File: src/rtl/mem_wb_stage_pkg.sv
// Shared pipeline constants and small decode helpers for the memory/write-back stage.
package mem_wb_stage_pkg;

  localparam int DSIZE = 16;
  localparam int ASIZE = 4;

  // A store with memtoreg also set is still a store; only a pure load writes back memory data.
  function automatic logic is_load(input logic memwrite, input logic memtoreg);
    return memtoreg & ~memwrite;
  endfunction

endpackage

File: src/rtl/mem_req_fsm.sv
// Data-memory request sequencer: holds one outstanding request, stalls upstream, aborts on timeout.
//   state   | meaning
//   ST_IDLE | no request outstanding; non-memory ops pass straight through
//   ST_BUSY | request on dmem port, waiting for ack or watchdog expiry
module mem_req_fsm
  import mem_wb_stage_pkg::*;
#(
  parameter int DSIZE   = mem_wb_stage_pkg::DSIZE,
  parameter int ASIZE   = mem_wb_stage_pkg::ASIZE,
  parameter int TIMEOUT = 15
) (
  input  logic             clk,
  input  logic             rst,
  input  logic [DSIZE-1:0] aluout_in,
  input  logic [DSIZE-1:0] rdata2_in,
  input  logic [ASIZE-1:0] waddr_in,
  input  logic             memwrite_in,
  input  logic             memtoreg_in,
  input  logic             wen_in,
  input  logic             dmem_ack,
  output logic             stall,
  output logic             dmem_req,
  output logic             dmem_we,
  output logic [DSIZE-1:0] dmem_addr,
  output logic [DSIZE-1:0] dmem_wdata,
  output logic             err,
  output logic             pass_en,
  output logic             done_en,
  output logic [ASIZE-1:0] lat_waddr,
  output logic             lat_wen,
  output logic             lat_load
);

  typedef enum logic {ST_IDLE, ST_BUSY} state_t;

  localparam int CW = (TIMEOUT > 1) ? $clog2(TIMEOUT) : 1;

  state_t        state, state_nxt;
  logic [CW-1:0] cnt, cnt_nxt;
  logic          memop, start, abort;

  assign memop = memwrite_in | memtoreg_in;

  // Watchdog is a down-counter: loaded with TIMEOUT-1 on issue, abort at terminal count zero.
  always_comb begin
    state_nxt = state;
    cnt_nxt   = cnt;
    stall     = 1'b0;
    start     = 1'b0;
    abort     = 1'b0;
    done_en   = 1'b0;
    pass_en   = 1'b0;
    case (state)
      ST_IDLE: begin
        if (memop) begin
          stall     = 1'b1;
          start     = 1'b1;
          cnt_nxt   = CW'(TIMEOUT - 1);
          state_nxt = ST_BUSY;
        end else begin
          pass_en = 1'b1;
        end
      end
      ST_BUSY: begin
        if (dmem_ack) begin
          done_en   = 1'b1;
          state_nxt = ST_IDLE;
        end else if (cnt == '0) begin
          abort     = 1'b1;
          state_nxt = ST_IDLE;
        end else begin
          stall   = 1'b1;
          cnt_nxt = cnt - 1'b1;
        end
      end
      default: state_nxt = ST_IDLE;
    endcase
  end

  always_ff @(posedge clk or negedge rst) begin
    if (!rst) begin
      state      <= ST_IDLE;
      cnt        <= '0;
      dmem_req   <= 1'b0;
      dmem_we    <= 1'b0;
      dmem_addr  <= '0;
      dmem_wdata <= '0;
      lat_waddr  <= '0;
      lat_wen    <= 1'b0;
      lat_load   <= 1'b0;
      err        <= 1'b0;
    end else begin
      state <= state_nxt;
      cnt   <= cnt_nxt;
      if (start) begin
        dmem_req   <= 1'b1;
        dmem_we    <= memwrite_in;
        dmem_addr  <= aluout_in;
        dmem_wdata <= rdata2_in;
        lat_waddr  <= waddr_in;
        lat_wen    <= wen_in;
        lat_load   <= is_load(memwrite_in, memtoreg_in);
      end else if (done_en || abort) begin
        dmem_req <= 1'b0;
      end
      if (abort) err <= 1'b1;
    end
  end

endmodule

File: src/rtl/mem_wb_stage.sv
// Memory-access stage with the MEM/WB pipeline register; request sequencing lives in mem_req_fsm.
module mem_wb_stage
  import mem_wb_stage_pkg::*;
#(
  parameter int DSIZE   = mem_wb_stage_pkg::DSIZE,
  parameter int ASIZE   = mem_wb_stage_pkg::ASIZE,
  parameter int TIMEOUT = 15
) (
  input  logic             clk,
  input  logic             rst,
  input  logic [DSIZE-1:0] aluout_in,
  input  logic [DSIZE-1:0] rdata2_in,
  input  logic [ASIZE-1:0] waddr_in,
  input  logic             memwrite_in,
  input  logic             memtoreg_in,
  input  logic             wen_in,
  output logic             stall,
  output logic             dmem_req,
  output logic             dmem_we,
  output logic [DSIZE-1:0] dmem_addr,
  output logic [DSIZE-1:0] dmem_wdata,
  input  logic             dmem_ack,
  input  logic [DSIZE-1:0] dmem_rdata,
  output logic [DSIZE-1:0] wb_data_out,
  output logic [ASIZE-1:0] waddr_out,
  output logic             wen_out,
  output logic             err
);

  logic             pass_en, done_en, lat_wen, lat_load;
  logic [ASIZE-1:0] lat_waddr;

  mem_req_fsm #(
    .DSIZE  (DSIZE),
    .ASIZE  (ASIZE),
    .TIMEOUT(TIMEOUT)
  ) u_req (
    .clk        (clk),
    .rst        (rst),
    .aluout_in  (aluout_in),
    .rdata2_in  (rdata2_in),
    .waddr_in   (waddr_in),
    .memwrite_in(memwrite_in),
    .memtoreg_in(memtoreg_in),
    .wen_in     (wen_in),
    .dmem_ack   (dmem_ack),
    .stall      (stall),
    .dmem_req   (dmem_req),
    .dmem_we    (dmem_we),
    .dmem_addr  (dmem_addr),
    .dmem_wdata (dmem_wdata),
    .err        (err),
    .pass_en    (pass_en),
    .done_en    (done_en),
    .lat_waddr  (lat_waddr),
    .lat_wen    (lat_wen),
    .lat_load   (lat_load)
  );

  // Anything other than a pass-through or a completed access loads a bubble.
  always_ff @(posedge clk or negedge rst) begin
    if (!rst) begin
      wb_data_out <= '0;
      waddr_out   <= '0;
      wen_out     <= 1'b0;
    end else if (pass_en) begin
      wb_data_out <= aluout_in;
      waddr_out   <= waddr_in;
      wen_out     <= wen_in;
    end else if (done_en) begin
      wb_data_out <= lat_load ? dmem_rdata : dmem_addr;
      waddr_out   <= lat_waddr;
      wen_out     <= lat_load & lat_wen;
    end else begin
      wen_out <= 1'b0;
    end
  end

endmodule

File: config.mk
export PLATFORM = ihp-sg13g2
export DESIGN_NAME = mem_wb_stage
export DESIGN_NICKNAME = d
export VERILOG_FILES = /design/src/rtl/mem_wb_stage_pkg.sv /design/src/rtl/mem_req_fsm.sv /design/src/rtl/mem_wb_stage.sv
export SDC_FILE = /design/constraint.sdc
export NUM_CORES = 1
export LEC_CHECK = 0
export ABC_AREA = 1
export BUFFER_PORTS_ARGS = -buffer_cell sg13g2_buf_2
export CORE_ASPECT_RATIO = 1.75
export CORE_MARGIN = 25
export CORE_UTILIZATION = 55
export CTS_CLUSTER_SIZE = 4
export DETAILED_ROUTE_END_ITERATION = 8
export GPL_TIMING_DRIVEN = 0
export PLACE_DENSITY = 0.95
export SYNTH_ARGS = -nofsm -noshare
export SYNTH_HDL_FRONTEND = slang
export SYNTH_SLANG_ARGS = --single-unit
File: constraint.sdc
create_clock -name clk -period 1.8 [get_ports clk]
set_clock_uncertainty 0.1 [all_clocks]
set_input_delay 0.45 -clock clk [delete_from_list [all_inputs] [get_ports clk]]
set_output_delay 0.45 -clock clk [all_outputs]
set_load 0.02 [all_outputs]
File: ihp-sg13g2_excerpts/config.mk
# Some lines of ihp-sg13g2/config.mk
# A value set with ?= is a default, which the design's own settings replace.
export DONT_USE_CELLS += \
sg13g2_lgcp_1 \
sg13g2_sighold \
sg13g2_slgcp_1 \
sg13g2_dfrbp_2
export IO_PLACER_V ?= Metal2
export IO_PLACER_H ?= Metal3
export MIN_ROUTING_LAYER    ?= Metal2
export MAX_ROUTING_LAYER    ?= Metal5
File: ihp-sg13g2_excerpts/tech.lef
# Some lines of ihp-sg13g2/lef/sg13g2_tech.lef
LAYER Metal1
  TYPE ROUTING ;
  DIRECTION HORIZONTAL ;
  PITCH 0.42 ;
  WIDTH 0.16 ;
END Metal1
LAYER Metal2
  TYPE ROUTING ;
  DIRECTION VERTICAL ;
  PITCH 0.48 ;
  WIDTH 0.20 ;
END Metal2
LAYER Metal3
  TYPE ROUTING ;
  DIRECTION HORIZONTAL ;
  PITCH 0.42 ;
  WIDTH 0.20 ;
END Metal3
LAYER Metal4
  TYPE ROUTING ;
  DIRECTION VERTICAL ;
  PITCH 0.48 ;
  WIDTH 0.20 ;
END Metal4
LAYER Metal5
  TYPE ROUTING ;
  DIRECTION HORIZONTAL ;
  PITCH 0.42 ;
  WIDTH 0.20 ;
END Metal5
# Some lines of ihp-sg13g2/lef/sg13g2_stdcell.lef
SITE CoreSite
  CLASS CORE ;
  SIZE 0.48 BY 3.78 ;
END CoreSite
File: ihp-sg13g2_excerpts/setRC.tcl
# Some lines of ihp-sg13g2/setRC.tcl
# Resistance in kohm and capacitance in pF, per um of wire. Final timing uses extracted values instead.
set_layer_rc -layer Metal2 -resistance 2.53519E-03 -capacitance 1.69121E-04
set_layer_rc -layer Metal3 -resistance 1.54329E-03 -capacitance 1.82832E-04
set_layer_rc -layer Metal4 -resistance 6.31424E-04 -capacitance 1.66454E-04
set_layer_rc -layer Metal5 -resistance 6.84051E-04 -capacitance 8.57431E-05
set_wire_rc -signal -resistance 2.07259E-03 -capacitance 1.73072E-04
set_wire_rc -clock -resistance 2.48603E-03 -capacitance 1.44812E-04
File: ihp-sg13g2_excerpts/cells.lib
/* Parts of the Liberty data used for synthesis and timing (excerpt, values as in the source). It
   holds, for a selection of cell families, the type with the most instances after synthesis (run
   1). It also covers part of the worst setup path after layout (run 1). Some of that path's arcs
   have their delay table, in full. Further tables are examples, with their first few index points
   only. Everything else is left out. */
/* ihp-sg13g2/lib/sg13g2_stdcell_typ_1p20V_25C.lib */
library (sg13g2_stdcell_typ_1p20V_25C) {
  delay_model : table_lookup;
  capacitive_load_unit (1,pf);
  leakage_power_unit : "1pW";
  time_unit : "1ns";
  voltage_unit : "1V";
  nom_temperature : 25;
  nom_voltage : 1.2;
  operating_conditions (sg13g2_stdcell_typ_1p20V_25C) {
    process : 1;
    temperature : 25;
    voltage : 1.2;
  }
  power_lut_template (POWER_7x7ds1) {
    variable_1 : input_transition_time;
    variable_2 : total_output_net_capacitance;
  }
  lu_table_template (TIMING_DELAY_7x7ds1) {
    variable_1 : input_net_transition;
    variable_2 : total_output_net_capacitance;
  }
  power_lut_template (passive_POWER_7x1ds1) {
    variable_1 : input_transition_time;
  }
  cell (sg13g2_buf_8) {
    area : 23.5872;
    pin (X) {
      direction : "output";
      function : "A";
      timing () {
        related_pin : "A";
        timing_sense : positive_unate;
        timing_type : combinational;
        cell_rise (TIMING_DELAY_7x7ds1) {
          index_1 ("0.0186, 0.0966, 0.174, 0.3294, 0.6408, 1.263, 2.5074");
          index_2 ("0.001, 0.1872, 0.312, 0.5184, 0.864, 1.44, 2.4");
          values ( \
            "0.0558704, 0.128711, 0.172578, 0.244419, 0.365035, 0.565099, 0.898737", \
            "0.0936785, 0.167695, 0.211413, 0.283443, 0.403843, 0.604508, 0.938082", \
            "0.118276, 0.194256, 0.23788, 0.309986, 0.430223, 0.630608, 0.964049", \
            "0.153844, 0.234287, 0.277558, 0.348997, 0.468887, 0.668695, 1.00243", \
            "0.202884, 0.292883, 0.335451, 0.406911, 0.526009, 0.725633, 1.05896", \
            "0.269509, 0.377137, 0.419155, 0.489546, 0.608051, 0.806617, 1.13888", \
            "0.359444, 0.487487, 0.536873, 0.606497, 0.725066, 0.923544, 1.25452" \
          );
        }
      }
    }
    pin (A) {
      direction : "input";
      capacitance : 0.00856578;
      rise_capacitance : 0.00870885;
      fall_capacitance : 0.00842272;
    }
  }
  cell (sg13g2_dfrbpq_1) {
    area : 48.9888;
    cell_leakage_power : 510.516;
    pin (Q) {
      direction : "output";
      function : "IQ";
    }
    pin (CLK) {
      direction : "input";
      capacitance : 0.00276968;
      rise_capacitance : 0.00296935;
      fall_capacitance : 0.00253673;
      internal_power () {
        rise_power (passive_POWER_7x1ds1) {
          index_1 ("0.0186, 0.0966");
          values ( \
            "0.0110468, 0.0106605" \
          );
        }
      }
    }
    pin (D) {
      direction : "input";
      capacitance : 0.00141962;
      rise_capacitance : 0.00140953;
      fall_capacitance : 0.00142972;
    }
    pin (RESET_B) {
      direction : "input";
      capacitance : 0.00508666;
      rise_capacitance : 0.00509659;
      fall_capacitance : 0.00507838;
    }
    ff (IQ,IQN) {
      clear : "RESET_B'";
      clocked_on : "CLK";
      next_state : "D";
    }
  }
  cell (sg13g2_dfrbpq_2) {
    area : 50.8032;
    pin (Q) {
      direction : "output";
      function : "IQ";
      timing () {
        related_pin : "CLK";
        timing_sense : non_unate;
        timing_type : rising_edge;
        cell_rise (TIMING_DELAY_7x7ds1) {
          index_1 ("0.0186, 0.0966, 0.174, 0.3294, 0.6408, 1.263, 2.5074");
          index_2 ("0.001, 0.0468, 0.078, 0.1296, 0.216, 0.36, 0.6");
          values ( \
            "0.167479, 0.239245, 0.282804, 0.354412, 0.474129, 0.673521, 1.006", \
            "0.205028, 0.276785, 0.320311, 0.392013, 0.511729, 0.711206, 1.04357", \
            "0.230715, 0.302456, 0.345941, 0.417511, 0.537241, 0.736556, 1.0695", \
            "0.269105, 0.340814, 0.384362, 0.455974, 0.575667, 0.774967, 1.10725", \
            "0.3243, 0.396061, 0.439583, 0.511148, 0.630938, 0.830225, 1.16242", \
            "0.400433, 0.47233, 0.515871, 0.587529, 0.707205, 0.906748, 1.23883", \
            "0.502744, 0.575123, 0.618683, 0.690349, 0.810033, 1.00941, 1.34157" \
          );
        }
      }
    }
    pin (CLK) {
      direction : "input";
      capacitance : 0.00277906;
      rise_capacitance : 0.00297907;
      fall_capacitance : 0.00254571;
    }
    pin (D) {
      direction : "input";
      capacitance : 0.00142328;
      rise_capacitance : 0.00141333;
      fall_capacitance : 0.00143324;
    }
    pin (RESET_B) {
      direction : "input";
      capacitance : 0.00513072;
      rise_capacitance : 0.00514108;
      fall_capacitance : 0.00512209;
    }
    ff (IQ,IQN) {
      clear : "RESET_B'";
      clocked_on : "CLK";
      next_state : "D";
    }
  }
  cell (sg13g2_inv_1) {
    area : 5.4432;
    cell_leakage_power : 63.0032;
    pin (Y) {
      direction : "output";
      function : "!(A)";
    }
    pin (A) {
      direction : "input";
      capacitance : 0.00286745;
      rise_capacitance : 0.0029192;
      fall_capacitance : 0.00281571;
    }
  }
  cell (sg13g2_mux2_1) {
    area : 18.144;
    cell_leakage_power : 246.339;
    pin (X) {
      direction : "output";
      function : "(!S*A0)+(S*A1)";
    }
    pin (A0) {
      direction : "input";
      capacitance : 0.00278055;
      rise_capacitance : 0.00282301;
      fall_capacitance : 0.00273808;
    }
    pin (A1) {
      direction : "input";
      capacitance : 0.00288461;
      rise_capacitance : 0.0029269;
      fall_capacitance : 0.00284232;
    }
    pin (S) {
      direction : "input";
      capacitance : 0.00505031;
      rise_capacitance : 0.00509659;
      fall_capacitance : 0.00500403;
    }
  }
  cell (sg13g2_nand2_1) {
    area : 7.2576;
    cell_leakage_power : 81.2456;
    pin (Y) {
      direction : "output";
      function : "!(A*B)";
      internal_power () {
        related_pin : "B";
        rise_power (POWER_7x7ds1) {
          index_1 ("0.0186, 0.0966");
          index_2 ("0.001, 0.0234, 0.039");
          values ( \
            "0.00191815, 0.00206323, 0.00203896", \
            "0.00176814, 0.00192937, 0.00193448" \
          );
        }
      }
    }
    pin (A) {
      direction : "input";
      capacitance : 0.00288593;
      rise_capacitance : 0.00292764;
      fall_capacitance : 0.00284422;
    }
    pin (B) {
      direction : "input";
      capacitance : 0.00297812;
      rise_capacitance : 0.00309603;
      fall_capacitance : 0.0028602;
    }
  }
  cell (sg13g2_nand2_2) {
    area : 10.8864;
    pin (Y) {
      direction : "output";
      function : "!(A*B)";
      timing () {
        related_pin : "B";
        timing_sense : negative_unate;
        timing_type : combinational;
        cell_rise (TIMING_DELAY_7x7ds1) {
          index_1 ("0.0186, 0.0966, 0.174, 0.3294, 0.6408, 1.263, 2.5074");
          index_2 ("0.001, 0.0468, 0.078, 0.1296, 0.216, 0.36, 0.6");
          values ( \
            "0.0246127, 0.0903247, 0.133784, 0.205462, 0.325464, 0.525477, 0.858124", \
            "0.0487727, 0.133504, 0.17829, 0.250165, 0.370137, 0.570481, 0.902809", \
            "0.0611994, 0.168046, 0.21761, 0.292105, 0.412426, 0.612261, 0.945095", \
            "0.0776601, 0.22231, 0.28416, 0.370306, 0.49817, 0.700453, 1.03333", \
            "0.0970966, 0.301209, 0.384331, 0.496352, 0.649772, 0.871069, 1.21215", \
            "0.117837, 0.402762, 0.52099, 0.672913, 0.87744, 1.15228, 1.53852", \
            "0.135257, 0.528177, 0.697817, 0.918504, 1.20165, 1.57283, 2.06489" \
          );
        }
      }
    }
    pin (A) {
      direction : "input";
      capacitance : 0.00559162;
      rise_capacitance : 0.00568422;
      fall_capacitance : 0.00549903;
    }
    pin (B) {
      direction : "input";
      capacitance : 0.00571313;
      rise_capacitance : 0.00595231;
      fall_capacitance : 0.00547395;
    }
  }
}
# Word-level counts from Yosys, hierarchy flattened

Index checks and enable logic that the tools add are counted.

Add/subtract/negate cells: 1
Equality and inequality tests: 3
Mux-type cells: 25
Bitwise operators: 5
Reduce and logical (&&, ||, !) cells: 5

Operators with widths:

| kind                                             | number |
|---|---|
| 2-to-1 mux 16 bit                                | 3 |
| 2-to-1 mux 4 bit                                 | 5 |
| 2-to-1 mux 1 bit                                 | 15 |
| case mux 4 bit (2 select lines)                  | 1 |
| logical NOT 4 bit                                | 1 |
| != test 2 bit, second input constant             | 2 |
| nonzero test 2 bit                               | 2 |
| subtractor 4 x 1 -> 4 bit, second input constant | 1 |
| AND reduction 3 bit                              | 1 |
| bitwise AND 1 bit                                | 2 |
| != test 2 x 1 -> 1 bit, second input constant    | 1 |
| NOT 1 bit                                        | 2 |
| case mux 1 bit (2 select lines)                  | 1 |
| logical OR 1 bit                                 | 1 |
| bitwise OR 1 bit                                 | 1 |

Bits in registers: 67
Output and inout bits: 57

# Longest topological paths before layout

Gate-level depths: netlist (run 1).

Depth after elaboration: 7
Depth in mapped cells: 8
Depth with buffers taken out: 6

# Hierarchy

From an unflattened synthesis (run 1), not the netlist that was laid out.

Cell total of the unflattened synthesis: 281
Area total of the unflattened synthesis: 5515.2 um2

Modules (own cells, without submodules):

| module       | times used | cells each | area each (um2) | seq. area each (um2) |
|---|---|---|---|---|
| mem_req_fsm  | 1          | 130        | 3372.9          | 2253.5 |
| mem_wb_stage | 1          | 151        | 2142.2          | 1028.8 |

# Worst setup path before layout (run 1)

No wires, ideal clock.

Path kind: input-to-output
Start point: in memwrite_in
End point: out stall
Arrival time: 876 ps
Data required time: 1250 ps
Setup slack: 374 ps
Cell stages on the path: 4
Path buffers: 0
Cells stage by stage: nor2_2 -> nand2_2 -> nand2_2 -> nor2_1

Longest elaborated chain between the ends: 3

RTL lines:

| what                            | line               | text |
|---|---|---|
| start: declaration              | mem_wb_stage.sv:14 | `input logic memwrite_in,` |
| bitwise OR 1 bit                | mem_req_fsm.sv:42  | `assign memop = memwrite_in \| memtoreg_in;` |
| 2-to-1 mux 1 bit                | mem_req_fsm.sv:55  | `if (memop) begin` |
| case mux 1 bit (2 select lines) | mem_req_fsm.sv:53  | `case (state)` |
| end: declaration                | mem_wb_stage.sv:17 | `output logic stall,` |

No other way between the ends.

# Worst setup path in the final report (run 1)

Start point: reg u_req.state
End point: out stall

Longest elaborated chain between the ends: 2

RTL lines:

| what                                | line              | text |
|---|---|---|
| start: declaration                  | mem_req_fsm.sv:38 | `state_t state, state_nxt;` |
| start signal: assignment            | mem_req_fsm.sv:93 | `state <= state_nxt;` |
| NOT 1 bit                           | mem_req_fsm.sv:53 |  |
| case mux 1 bit (2 select lines) (*) | mem_req_fsm.sv:53 |  |

Mark *: on every way between the ends. The rest lies on a longest branch, timed or not.

# Use of the excerpt's cells after synthesis (run 1)

Instances and area:

| cell             | number | area of all instances (um2) |
|---|---|---|
| nand2_1          | 136    | 987.0 |
| dfrbpq_1         | 67     | 3282.2 |
| inv_1            | 38     | 206.8 |
| mux2_1           | 20     | 362.9 |
| nand2_2          | 2      | 21.8 |
| buf_8            | 1      | 23.6 |
| other types (13) | 94     | 854.4 |
| all cells        | 358    | 5738.8 |

# Cell delays on the worst setup path of the routed design (run 1)

Extracted parasitics: loads include the wires, and delays are computed at the effective capacitance, not at the whole load.

Path kind: reg-to-output
Clock arrival at the launching flip-flop: 0.3293 ns

Arcs:

| cell     | timing arc | edges        | input wire delay (ns) | input transition (ns) | fanout | output load (pF) | arc delay (ns) | arrival at the output (ns) |
|---|---|---|---|---|---|---|---|---|
| dfrbpq_2 | CLK -> Q   | rise -> rise | 0.0000                | 0.0319                | 5      | 0.0305           | 0.2199         | 0.5492 |
| inv_2    | A -> Y     | rise -> fall | 0.0003                | 0.0728                | 4      | 0.0214           | 0.0620         | 0.6115 |
| nand2_2  | B -> Y     | fall -> rise | 0.0001                | 0.0477                | 2      | 0.0230           | 0.0685         | 0.6801 |
| buf_8    | A -> X     | rise -> rise | 0.0003                | 0.0622                | 8      | 0.0525           | 0.0968         | 0.7772 |
| nand2_2  | A -> Y     | rise -> fall | 0.0004                | 0.0395                | 2      | 0.0160           | 0.0679         | 0.8454 |
| buf_8    | A -> X     | fall -> fall | 0.0003                | 0.0630                | 8      | 0.0542           | 0.1028         | 0.9485 |
| nor2_2   | B -> Y     | fall -> rise | 0.0006                | 0.0356                | 3      | 0.0203           | 0.0965         | 1.0457 |
| buf_8    | A -> X     | rise -> rise | 0.0006                | 0.1007                | 1      | 0.0264           | 0.1050         | 1.1512 |

Arrival time: 1.1517 ns
Data required time: 1.2500 ns
Setup slack: 0.0983 ns

==> metrics.md, run 1 <==
| Metric | Value |
|---|---|
| Crit path DAT | `1.15 ns` |
| Final standard cell area without fillers | `0.007506 mm^2` |
| Post-synth top area share | `0.5719` |
| Top post-synthesis cells by area | `sg13g2_dfrbpq_1 57%, sg13g2_nand2_1 17%, sg13g2_mux2_1 6.3%, sg13g2_inv_1 3.6%, sg13g2_nand3_1 3.3%` |
| Count of antenna-violating nets left after detailed routing | `0` |
| Final critical path time including I/O delays and setup | `1.702 ns` |
| Area added between synthesis and finish | `30.79%` |
| Top-level I/O count | `115` |
| WHS | `0.1693 ns` |
| CTS H-tree depth | `4` |
| Power density relative to cell area | `792.0 mW/mm^2` |
| Worst-case setup margin in the final layout | `0.09829 ns` |
| Wire length on Metal2 | `8.347 mm` |
| Detailed Route Iter0 Violations | `207` |
| Class of the worst hold path | `in -> reg` |
| Post-Synthesis Net Count | `416` |
| Reg-to-reg startpoint | `u_req.lat_load$_DFFE_PN0P_` |
| Std-Cell Core Area | `0.01010 mm^2` |
| Largest fanout on the critical path | `8` |
| Unique cell type count in the Yosys netlist | `19` |
| Reported leakage power | `220.2 nW` |
| Setup TNS | `0 ns` |
| Class of the most critical setup path | `reg -> out` |
| Clock insertion delay at the later pin of the skew report | `0.33 ns` |
| Sink count of the clock tree | `67` |
| Number of buffers on the longest clock path | `2` |
| Metal4 layer wire length in the routed design | `1.159 mm` |
| Starting Density | `0.5684` |
| Routed wirelength normalized by instance count | `28.48 um` |
| Headroom to the max-slew limit | `0.9045` |
| Number of detailed-routing iterations run before antenna repair | `4` |
| Pins Over Slew Limit | `0` |
| Result of the run | `complete, but fails checks` |
| Fin crit share | `0.9454` |
| Worst Setup End Kind | `primary output` |
| Largest vdd supply drop | `6.295 mV` |
| Num rows | `35` |
| Setup repair after global routing missed its margin | `false` |
| HPWL after detailed placement | `12.27 mm` |
| Fin. Hold Viols | `0` |
| Launch point of the worst hold path | `dmem_ack` |
| GPL Wtd Cong | `0.5330` |
| Via count of the first global-routing pass | `2994` |
| Number of CTS-inserted buffers | `17` |
| Least-Margin Pin Slew | `0.2396 ns` |
| WP data required | `1.25 ns` |
| DIE HEIGHT | `185.1 um` |
| Share of cells above drive strength 1 | `0.2914` |
| Number of hold buffers added after CTS | `0` |
| First-pass GRT wire length | `21.99 mm` |
| Count of input and output buffers | `114` |
| Overall routing resource usage | `0.09011` |
| Detailed-route wire length | `15.15 mm` |
| Library cell occupying the most area in the post-synthesis netlist | `sg13g2_dfrbpq_1` |
| Tap cell count | `0` |
| Sequential-to-total area share from yosys stat | `0.5719` |
| Max-fanout violation count | `1` |
| Violated checks | `fanout limit` |
| Number of setup violations in the final report | `0` |
| Max Clock Freq | `587.6 MHz` |
| Cell Area, Synth | `0.005739 mm^2` |
| Warning count from the yosys run | `1` |
| Sum of overflow across all layers after global routing | `0` |
| Master cell of the clock root buffer | `sg13g2_buf_4` |
| Clock tree from TritonCTS | `built` |
| Max cap viols | `0` |
| ANT cells | `0` |
| Count of mapped cells out of synthesis | `358` |
| Critical path startpoint category | `flop` |
| Pin count of the biggest net entering global routing | `17` |
| Flip-flop and latch count after synthesis | `67` |
| CTS clk-pin slew, worst paths | `0.03 ns` |
| Mean instance size in the synthesized netlist | `16.03 um^2` |
| Placed inst area | `0.006976 mm^2` |
| Worst setup startpoint | `u_req.state$_DFF_PN0_` |
| Number of antenna violations at the first check in global routing | `0` |
| Count of vias placed by the detailed router | `3043` |
| Nets@finish | `579` |
| Utilization after layout | `0.7434` |
| Remaining routing DRC violations | `0` |
| Vias per std cell | `5.720` |
| Die W | `127.2 um` |
| Register-to-register setup slack | `0.42 ns` |
| Post-Place Setup Slack | `-0.1947 ns` |
| Wire length on Metal3 | `5.642 mm` |
| Overall die area | `0.02355 mm^2` |
-- where the power goes --
group | switching [W] | internal (W) | total, W
sequential | 0.000216 | 0.00283 | 0.00305
clock | 0.000420 | 0.000691 | 0.00111
combinational | 0.00105 | 0.000734 | 0.00179
total | 0.00169 | 0.00426 | 0.00595
-- path summary, 6_finish.rpt --
path / to / cells past startpoint
min in group asynchronous: wb_data_out[12]$_DFFE_PN0P_ / 2
worst max register to register: wb_data_out[1]$_DFFE_PN0P_ / 10
worst min register to register: u_req.err$_DFFE_PN0P_ / 2
worst min-delay path: u_req.err$_DFFE_PN0P_ / 2
worst max-delay path: stall / 7
max in group asynchronous: u_req.dmem_wdata[10]$_DFFE_PN0P_ / 4
-- layer usage --
| layer | GRT usage | vias up | share of wire |
|---|---|---|---|
| Metal2 | 0.2605 | 1396 | 0.55 |
| Metal4 | 0.001394 | 0 | 0.077 |
| Metal5 | 0 | - | 0 |
| Metal1 | - | 1516 | - |
| Metal3 | 0.1158 | 131 | 0.37 |
-- cells by family after synthesis --
logic type             after synthesis  share of synthesized area
muxes                               20                    0.06323
and+or+nand+nor                    189                     0.2567
AOI/OAI and AO/OA                   26                    0.04234
DFF                                 67                     0.5719
buffers and inverters               56                    0.06576
-- repair_timing --
item                       4_1_cts  5_1_grt
pin swaps                        0        1
setup buffers                    0        2
setup endpoints to repair        1        1
gates resized for setup          6        3
-- layout by cell type (no fill, tap or decap), types with 3 or more instances in the layout --
cell type	instances
sg13g2_buf_2	122
sg13g2_nand2b_1	18
sg13g2_o21ai_1	20
sg13g2_mux2_1	20
sg13g2_nand2_1	136
sg13g2_buf_1	32
sg13g2_dfrbpq_1	66
sg13g2_a22oi_1	4
sg13g2_nor2_2	4
sg13g2_inv_1	51
sg13g2_nand3_1	21
sg13g2_buf_8	20
sg13g2_inv_2	3
sg13g2_nor2_1	5
-- state kept, by name, summed over array words and instances, names as in the netlist --
register	cells
u_req.dmem_addr	16
u_req.dmem_wdata	16
wb_data_out	16
u_req.cnt	4
u_req.lat_waddr	4
waddr_out	4
u_req.dmem_req	1
u_req.dmem_we	1
u_req.err	1
u_req.lat_load	1
u_req.lat_wen	1
u_req.state	1
wen_out	1
-- synth_stat cells --
master           instances
sg13g2_mux2_1           20
sg13g2_nor2_2            3
sg13g2_a22oi_1           4
sg13g2_buf_2             9
sg13g2_nor3_2            1
sg13g2_dfrbpq_1         67
sg13g2_a21oi_1           2
sg13g2_nand2b_1         18
sg13g2_nand2_1         136
sg13g2_nor2_1            6
sg13g2_nand3_1          21
sg13g2_buf_8             1
sg13g2_nand2_2           2
sg13g2_inv_1            38
sg13g2_inv_2             3
sg13g2_o21ai_1          20
sg13g2_buf_1             4
sg13g2_buf_4             1
sg13g2_nor2b_1           2
-- per-stage QoR --
step / power [W] / std cells
2_1_floorplan: 0.004030 / 358
3_3_place_gp: 0.004690 / 472
3_5_place_dp: 0.004825 / 500
4_1_cts: 0.005958 / 530
5_1_grt: 0.006242 / 532
6_report: 0.005945 / 532
-- layout make-up --
class	instances	area, um^2
Buffer	15	148.8
Clock buffer	17	391.9
Clock inverter	13	70.76
Fill cell	441	2591
Inverter	41	228.6
Multi-Input combinational cell	235	2083
Sequential cell	67	3284
Timing Repair Buffer	144	1299
-- worst max-delay path, cell delays in order, from the launching register on --
cell and delay, ns:
sg13g2_dfrbpq_2 0.22, sg13g2_inv_2 0.06, sg13g2_nand2_2 0.07, sg13g2_buf_8 0.10, sg13g2_nand2_2 0.07, sg13g2_buf_8 0.10, sg13g2_nor2_2 0.10, sg13g2_buf_8 0.10
(Power assumes the default switching activity.)
==> run 2, diff against run 1 <==
- CELL_PAD_IN_SITES_DETAIL_PLACEMENT: not set -> 1
- CELL_PAD_IN_SITES_GLOBAL_PLACEMENT: not set -> 2
- CORE_UTILIZATION: 55 -> 34
- CTS_BUF_LIST: not set -> sg13g2_buf_4 sg13g2_buf_8 sg13g2_buf_16
==> run 2 against run 1 <==
  * Wire length is 14% higher
  * Hold slack improved by 0.016 ns
  * Non-clock buffer count is 1 higher
  * Final area up 4.7%
  * Largest power group unchanged
  * Flip-flop and latch count stayed put
  * Sequential power about the same
  * Total power is 14% higher
  * Largest cell class unchanged
  * The flow still finishes with violations (fanout limit)
  * Die area rose by 40%
  * Via count down 4.2%
  * Critical path depth grew 1
  * Maximum frequency rose by 0.77%
==> metrics.md, run 2 (same netlist as run 1, synthesis figures left out) <==
| Metric | Value |
|---|---|
| CTS clk-pin slew, worst paths | `0.03 ns` |
| Switching power total | `0.001850 W` |
| Final critical path time including I/O delays and setup | `1.689 ns` |
| Number of antenna violations at the first check in global routing | `0` |
| Pint | `0.004919 W` |
| Commonest non-fill, non-tap cells in the layout | `136 x sg13g2_nand2_1, 122 x sg13g2_buf_2, 66 x sg13g2_dfrbpq_1` |
| Placed inst area | `0.006984 mm^2` |
| Power density relative to cell area | `861.0 mW/mm^2` |
| Sink count of the clock tree | `67` |
| Largest fanout on the critical path | `8` |
| Pins Over Slew Limit | `0` |
| Critical path startpoint category | `input port` |
| Result of the run | `complete, but fails checks` |
| Metal4 layer wire length in the routed design | `487 um` |
| Share of cells above drive strength 1 | `0.2908` |
| Clock network power share | `0.283` |
| Starting Density | `0.3463` |
| Detailed Route Iter0 Violations | `144` |
| Crit path DAT | `1.14 ns` |
| Number of setup violations in the final report | `0` |
| Number of hold buffers added after CTS | `0` |
| Violated checks | `fanout limit` |
| Register-to-register setup slack | `0.38 ns` |
| Relative contribution of sequential cells to total power | `0.450` |
| Count of vias placed by the detailed router | `2915` |
| Vias per std cell | `5.469` |
| Setup repair after global routing missed its margin | `false` |
| Largest vdd supply drop | `18.88 mV` |
| ANT cells | `0` |
| Overall die area | `0.03288 mm^2` |
| GPL Wtd Cong | `0.5401` |
| Max cap viols | `0` |
| Master cell of the clock root buffer | `sg13g2_buf_8` |
| Overall routing resource usage | `0.07371` |
| Worst Setup End Kind | `primary output` |
| Most frequent standard cell in the layout excluding fill and tap cells | `sg13g2_nand2_1` |
| Count of input and output buffers | `114` |
| Worst path slowest cell | `sg13g2_buf_4` |
| Combinational power share | `0.267` |
| Final standard cell area without fillers | `0.007862 mm^2` |
| Least-Margin Pin Slew | `0.2536 ns` |
| Class of the worst hold path | `reg -> reg` |
| CTS H-tree depth | `4` |
| DIE HEIGHT | `221.9 um` |
| Post-Place Setup Slack | `-0.2565 ns` |
| Routed wirelength normalized by instance count | `32.46 um` |
| Peak per-stage delay on the critical path | `0.12 ns` |
| Fin crit share | `0.9381` |
| Sum of overflow across all layers after global routing | `0` |
| Number of detailed-routing iterations run before antenna repair | `4` |
| Wire length on Metal2 | `9.886 mm` |
| Number of CTS-inserted buffers | `17` |
| Die W | `148.2 um` |
| Class of the most critical setup path | `in -> out` |
| Fin. Hold Viols | `0` |
| Clock insertion delay at the later pin of the skew report | `0.30 ns` |
| Remaining routing DRC violations | `0` |
| Share of total power consumed by net switching | `0.2732` |
| HPWL after detailed placement | `14.08 mm` |
| Count of antenna-violating nets left after detailed routing | `0` |
| Nets@finish | `580` |
| Pin count of the biggest net entering global routing | `17` |
| Via count of the first global-routing pass | `3083` |
| Cell breakdown of the critical path | `buf_2 > nor2_2 > nand2_2 > buf_4 > nand2_2 > buf_8 > nor2_2 > buf_8` |
| Largest registers | `u_req.dmem_addr: 16 flops, u_req.dmem_wdata: 16 flops, wb_data_out: 16 flops` |
| Max-fanout violation count | `1` |
| Reported leakage power | `544.8 nW` |
| Max Clock Freq | `592.2 MHz` |
| Total placed cells including tap cells | `501` |
| Clock tree from TritonCTS | `built` |
| Headroom to the max-slew limit | `0.8988` |
| First-pass GRT wire length | `24.95 mm` |
| WHS | `0.1858 ns` |
| Worst-case setup margin in the final layout | `0.1114 ns` |
| Tap cell count | `0` |
| Std-Cell Core Area | `0.01657 mm^2` |
| WP data required | `1.25 ns` |
| Detailed-route wire length | `17.30 mm` |
| Wire length on Metal3 | `6.926 mm` |
| Number of non-filler instances in the completed layout | `533` |
| Num rows | `45` |
| Top-level I/O count | `115` |
| Area added between synthesis and finish | `36.99%` |
| Number of buffers on the longest clock path | `2` |
[run 2: power by group through the flow]
stage               Combinational (W)  Clock (W)  Sequential (W)
finish                        0.00181    0.00191         0.00305
global placement              0.00171          0         0.00304
floorplan                    0.000719          0         0.00331
CTS                           0.00183    0.00194         0.00305
detailed placement            0.00181          0         0.00306
global route                  0.00200    0.00200         0.00310
[run 2: critical path, delay by kind of cell]
family / cells / cell delay, ns
buffers and inverters: 4 / 0.39
AND/OR/NAND/NOR: 4 / 0.31
[run 2: final timing paths]
check                                           start                        endpoint  cells past startpoint
max                                       memwrite_in                           stall                      8
min                             u_req.err$_DFFE_PN0P_           u_req.err$_DFFE_PN0P_                      2
min in group asynchronous                         rst  u_req.lat_waddr[1]$_DFFE_PN0P_                      2
min reg2reg                     u_req.err$_DFFE_PN0P_           u_req.err$_DFFE_PN0P_                      2
max reg2reg                u_req.lat_load$_DFFE_PN0P_      wb_data_out[6]$_DFFE_PN0P_                     10
max in group asynchronous                         rst  u_req.lat_waddr[3]$_DFFE_PN0P_                      4
[run 2: timing repair]
item                                    4_1_cts  5_1_grt
hold endpoints to repair                      0        0
resized for setup                             6        2
pin swaps                                     0        1
endpoints found under the setup margin        1        1
setup buffers                                 0        2
[run 2: per-layer routing]
| layer | share of wire | track usage |
|---|---|---|
| Metal3 | 0.40 | 0.1007 |
| Metal5 | 0 | 0 |
| Metal4 | 0.028 | 0.001836 |
| Metal2 | 0.57 | 0.2052 |
[run 2: final cells by class]
class	count	area (um^2)
Inverter	41	228.6
Multi-Input combinational cell	235	2083
Buffer	15	148.8
Sequential cell	67	3284
Clock buffer	17	749.3
Fill cell	1172	8713
Timing Repair Buffer	145	1297
Clock inverter	13	70.76
[run 2: stage by stage]
| stage | TNS, ns | power (W) | util |
|---|---|---|---|
| 2_1_floorplan | 0 | 0.004030 | - |
| 4_1_cts | 0 | 0.006822 | 0.4720 |
| 5_1_grt | 0 | 0.007095 | 0.4743 |
| 6_report | 0 | 0.006769 | 0.4743 |
| 3_3_place_gp | 0 | 0.004751 | 0.4086 |
| 3_5_place_dp | -1.508 | 0.004872 | 0.4213 |
==> run 3, diff against run 2 <==
--- a/config.mk
+++ b/config.mk
@@ -12,3 +12,2 @@
 export CORE_ASPECT_RATIO = 1.75
-export CORE_MARGIN = 25
 export CORE_UTILIZATION = 34
==> constraint.sdc (replaced) <==
create_clock -name clk -period 1.8 [get_ports clk]
set_clock_uncertainty 0.1 [all_clocks]
set_input_delay 0.18 -clock clk [delete_from_list [all_inputs] [get_ports clk]]
set_output_delay 0.18 -clock clk [all_outputs]
set_load 0.02 [all_outputs]
==> run 3 against run 2 <==
  * Total power grew 1.2%
  * Highest routed layer unchanged
  * Register-to-register slack worse by 0.13 ns
  * Largest power group unchanged
  * Clock power barely moved
  * Critical endpoint unchanged
  * Critical path depth fell by 1
  * Sequential power about the same
  * Via count increased by 9.0%
  * Count of clock-buffer cells in the layout unchanged
  * Worst setup slack better by 0.066 ns
  * The flow still finishes with violations (fanout limit)
==> metrics.md, run 3 (same netlist as run 1, synthesis figures left out) <==
| Metric | Value |
|---|---|
| Number of post-CTS setup repair buffers | `0` |
| Number of buffers on the longest clock path | `2` |
| First-pass GRT wire length | `26.59 mm` |
| HPWL after detailed placement | `13.37 mm` |
| Nets@finish | `616` |
| Die W | `133.2 um` |
| Largest vdd supply drop | `5.982 mV` |
| ANT cells | `0` |
| Number of antenna violations at the first check in global routing | `0` |
| Max Clock Freq | `616.3 MHz` |
| Placed inst area | `0.006984 mm^2` |
| Clock tree from TritonCTS | `built` |
| Cells on worst reg2reg path | `9` |
| Share of cells above drive strength 1 | `0.2707` |
| Class of the worst hold path | `in -> reg` |
| Final critical path time including I/O delays and setup | `1.623 ns` |
| Least-Margin Pin Slew | `0.2703 ns` |
| Final standard cell area without fillers | `0.008437 mm^2` |
| WP data required | `1.52 ns` |
| Crit path DAT | `1.34 ns` |
| Cell breakdown of the critical path | `inv_2 > nand2_2 > buf_2 > nand2_2 > buf_4 > nor2_2 > buf_2` |
| Via count of the first global-routing pass | `3427` |
| Std-Cell Core Area | `0.01666 mm^2` |
| Count of antenna-violating nets left after detailed routing | `0` |
| Routed wirelength normalized by instance count | `31.46 um` |
| Number of cells on the worst hold path | `3` |
| Master cell of the clock root buffer | `sg13g2_buf_8` |
| Max cap viols | `0` |
| Top-level I/O count | `115` |
| Metal4 layer wire length in the routed design | `1.137 mm` |
| Max-fanout violation count | `1` |
| Sink count of the clock tree | `67` |
| Starting Density | `0.3446` |
| Most frequent standard cell in the layout excluding fill and tap cells | `sg13g2_nand2_1` |
| Result of the run | `complete, but fails checks` |
| Register-to-register setup slack | `0.25 ns` |
| Overall routing resource usage | `0.09278` |
| Fin. Hold Viols | `0` |
| Detailed Route Iter0 Violations | `160` |
| Number of CTS-inserted buffers | `17` |
| Wire length on Metal2 | `10.11 mm` |
| CTS H-tree depth | `4` |
| Utilization after layout | `0.5065` |
| GPL Wtd Cong | `0.5092` |
| DIE HEIGHT | `206.9 um` |
| Sum of overflow across all layers after global routing | `0` |
| Setup repair after global routing missed its margin | `false` |
| Total power consumption of the routed design | `0.006847 W` |
| Area added between synthesis and finish | `47.01%` |
| Number of detailed-routing iterations run before antenna repair | `4` |
| Headroom to the max-slew limit | `0.8922` |
| Launch point of the worst hold path | `memwrite_in` |
| Fin crit share | `0.9014` |
| Commonest non-fill, non-tap cells in the layout | `136 x sg13g2_nand2_1, 124 x sg13g2_buf_2, 67 x sg13g2_dfrbpq_1` |
| Class of the most critical setup path | `reg -> out` |
| Setup TNS | `0 ns` |
| Count of vias placed by the detailed router | `3177` |
| Detailed-route wire length | `17.90 mm` |
| Num rows | `45` |
| Tap cell count | `0` |
| Largest registers | `u_req.dmem_addr: 16 flops, u_req.dmem_wdata: 16 flops, wb_data_out: 16 flops` |
| WHS | `0.06873 ns` |
| CTS clk-pin slew, worst paths | `0.03 ns` |
| Worst path slowest cell | `sg13g2_dfrbpq_1` |
| Clock insertion delay at the later pin of the skew report | `0.29 ns` |
| Pins Over Slew Limit | `0` |
| Remaining routing DRC violations | `0` |
| Wire length on Metal3 | `6.651 mm` |
| Number of setup violations in the final report | `0` |
| Critical path startpoint category | `flop` |
| Overall die area | `0.02756 mm^2` |
| Largest fanout on the critical path | `8` |
| Endpoint of the worst register-to-register path | `wb_data_out[0]$_DFFE_PN0P_` |
| Pin count of the biggest net entering global routing | `17` |
| Vias per std cell | `5.583` |
| Count of input and output buffers | `114` |
| Worst Setup End Kind | `primary output` |
| Reported leakage power | `523.9 nW` |
| Peak per-stage delay on the critical path | `0.26 ns` |
| Endpoint with the worst hold slack | `u_req.lat_load$_DFFE_PN0P_` |
| Worst setup startpoint | `u_req.state$_DFF_PN0_` |
| Reg-to-reg startpoint | `u_req.state$_DFF_PN0_` |
| Fill count | `1156` |
| Power density relative to cell area | `811.6 mW/mm^2` |
| Violated checks | `fanout limit` |
## run 3: cell count changes in the layout (fill, tap and decap cells not counted), sizes merged
cell,before,now
buf,177,175
dlygate4sd3,0,38
## run 3: layer usage
layer	vias to the layer above	GRT usage	share of wire
Metal2	1493	0.2582	0.56
Metal1	1585	-	-
Metal5	-	0	0
Metal4	0	0.01002	0.064
Metal3	99	0.1209	0.37
## run 3: what timing repair did
item	CTS	global route
hold endpoints to repair	40	0
gates cloned	0	0
hold buffers	38	0
setup endpoints to repair	1	1
resized for setup	2	2
## run 3: layout make-up
type                       count  area, um^2  area share
clock inverter                13       70.76    0.008387
timing repair buffer         181        1874      0.2222
clock buffer                  17       749.3     0.08882
buffer                        15       148.8     0.01763
sequential                    67        3282      0.3890
multi-input combinational    235        2083      0.2469
inverter                      41       228.6     0.02710
## run 3: worst max path at each step
stage,end,depth (start not counted)
2_1_floorplan,u_req.cnt[2]$_DFFE_PN0P_,6
3_3_place_gp,u_req.dmem_addr[3]$_DFFE_PN0P_,1
3_5_place_dp,wb_data_out[0]$_DFFE_PN0P_,10
4_1_cts,stall,7
5_1_grt,stall,7
6_report,stall,7
## run 3: power by group
| group | switching, W | total, W | internal (W) |
|---|---|---|---|
| Clock | 0.000566 | 0.00192 | 0.00135 |
| Sequential | 0.000232 | 0.00307 | 0.00284 |
| Combinational | 0.00110 | 0.00186 | 0.000761 |
| Total | 0.00190 | 0.00685 | 0.00495 |
## run 3: critical path: cells and delay by family, from the launching register on
family	cells	cell delay [ns]
and+or+nand+nor	3	0.29
DFF	1	0.26
buffers and inverters	4	0.50
## run 3: metrics by stage
step,instances,setup slack (ns)
2_1_floorplan,358,0.7827
3_3_place_gp,472,0.4108
3_5_place_dp,501,0.01118
4_1_cts,569,0.04097
5_1_grt,569,0.02654
6_report,569,0.1775
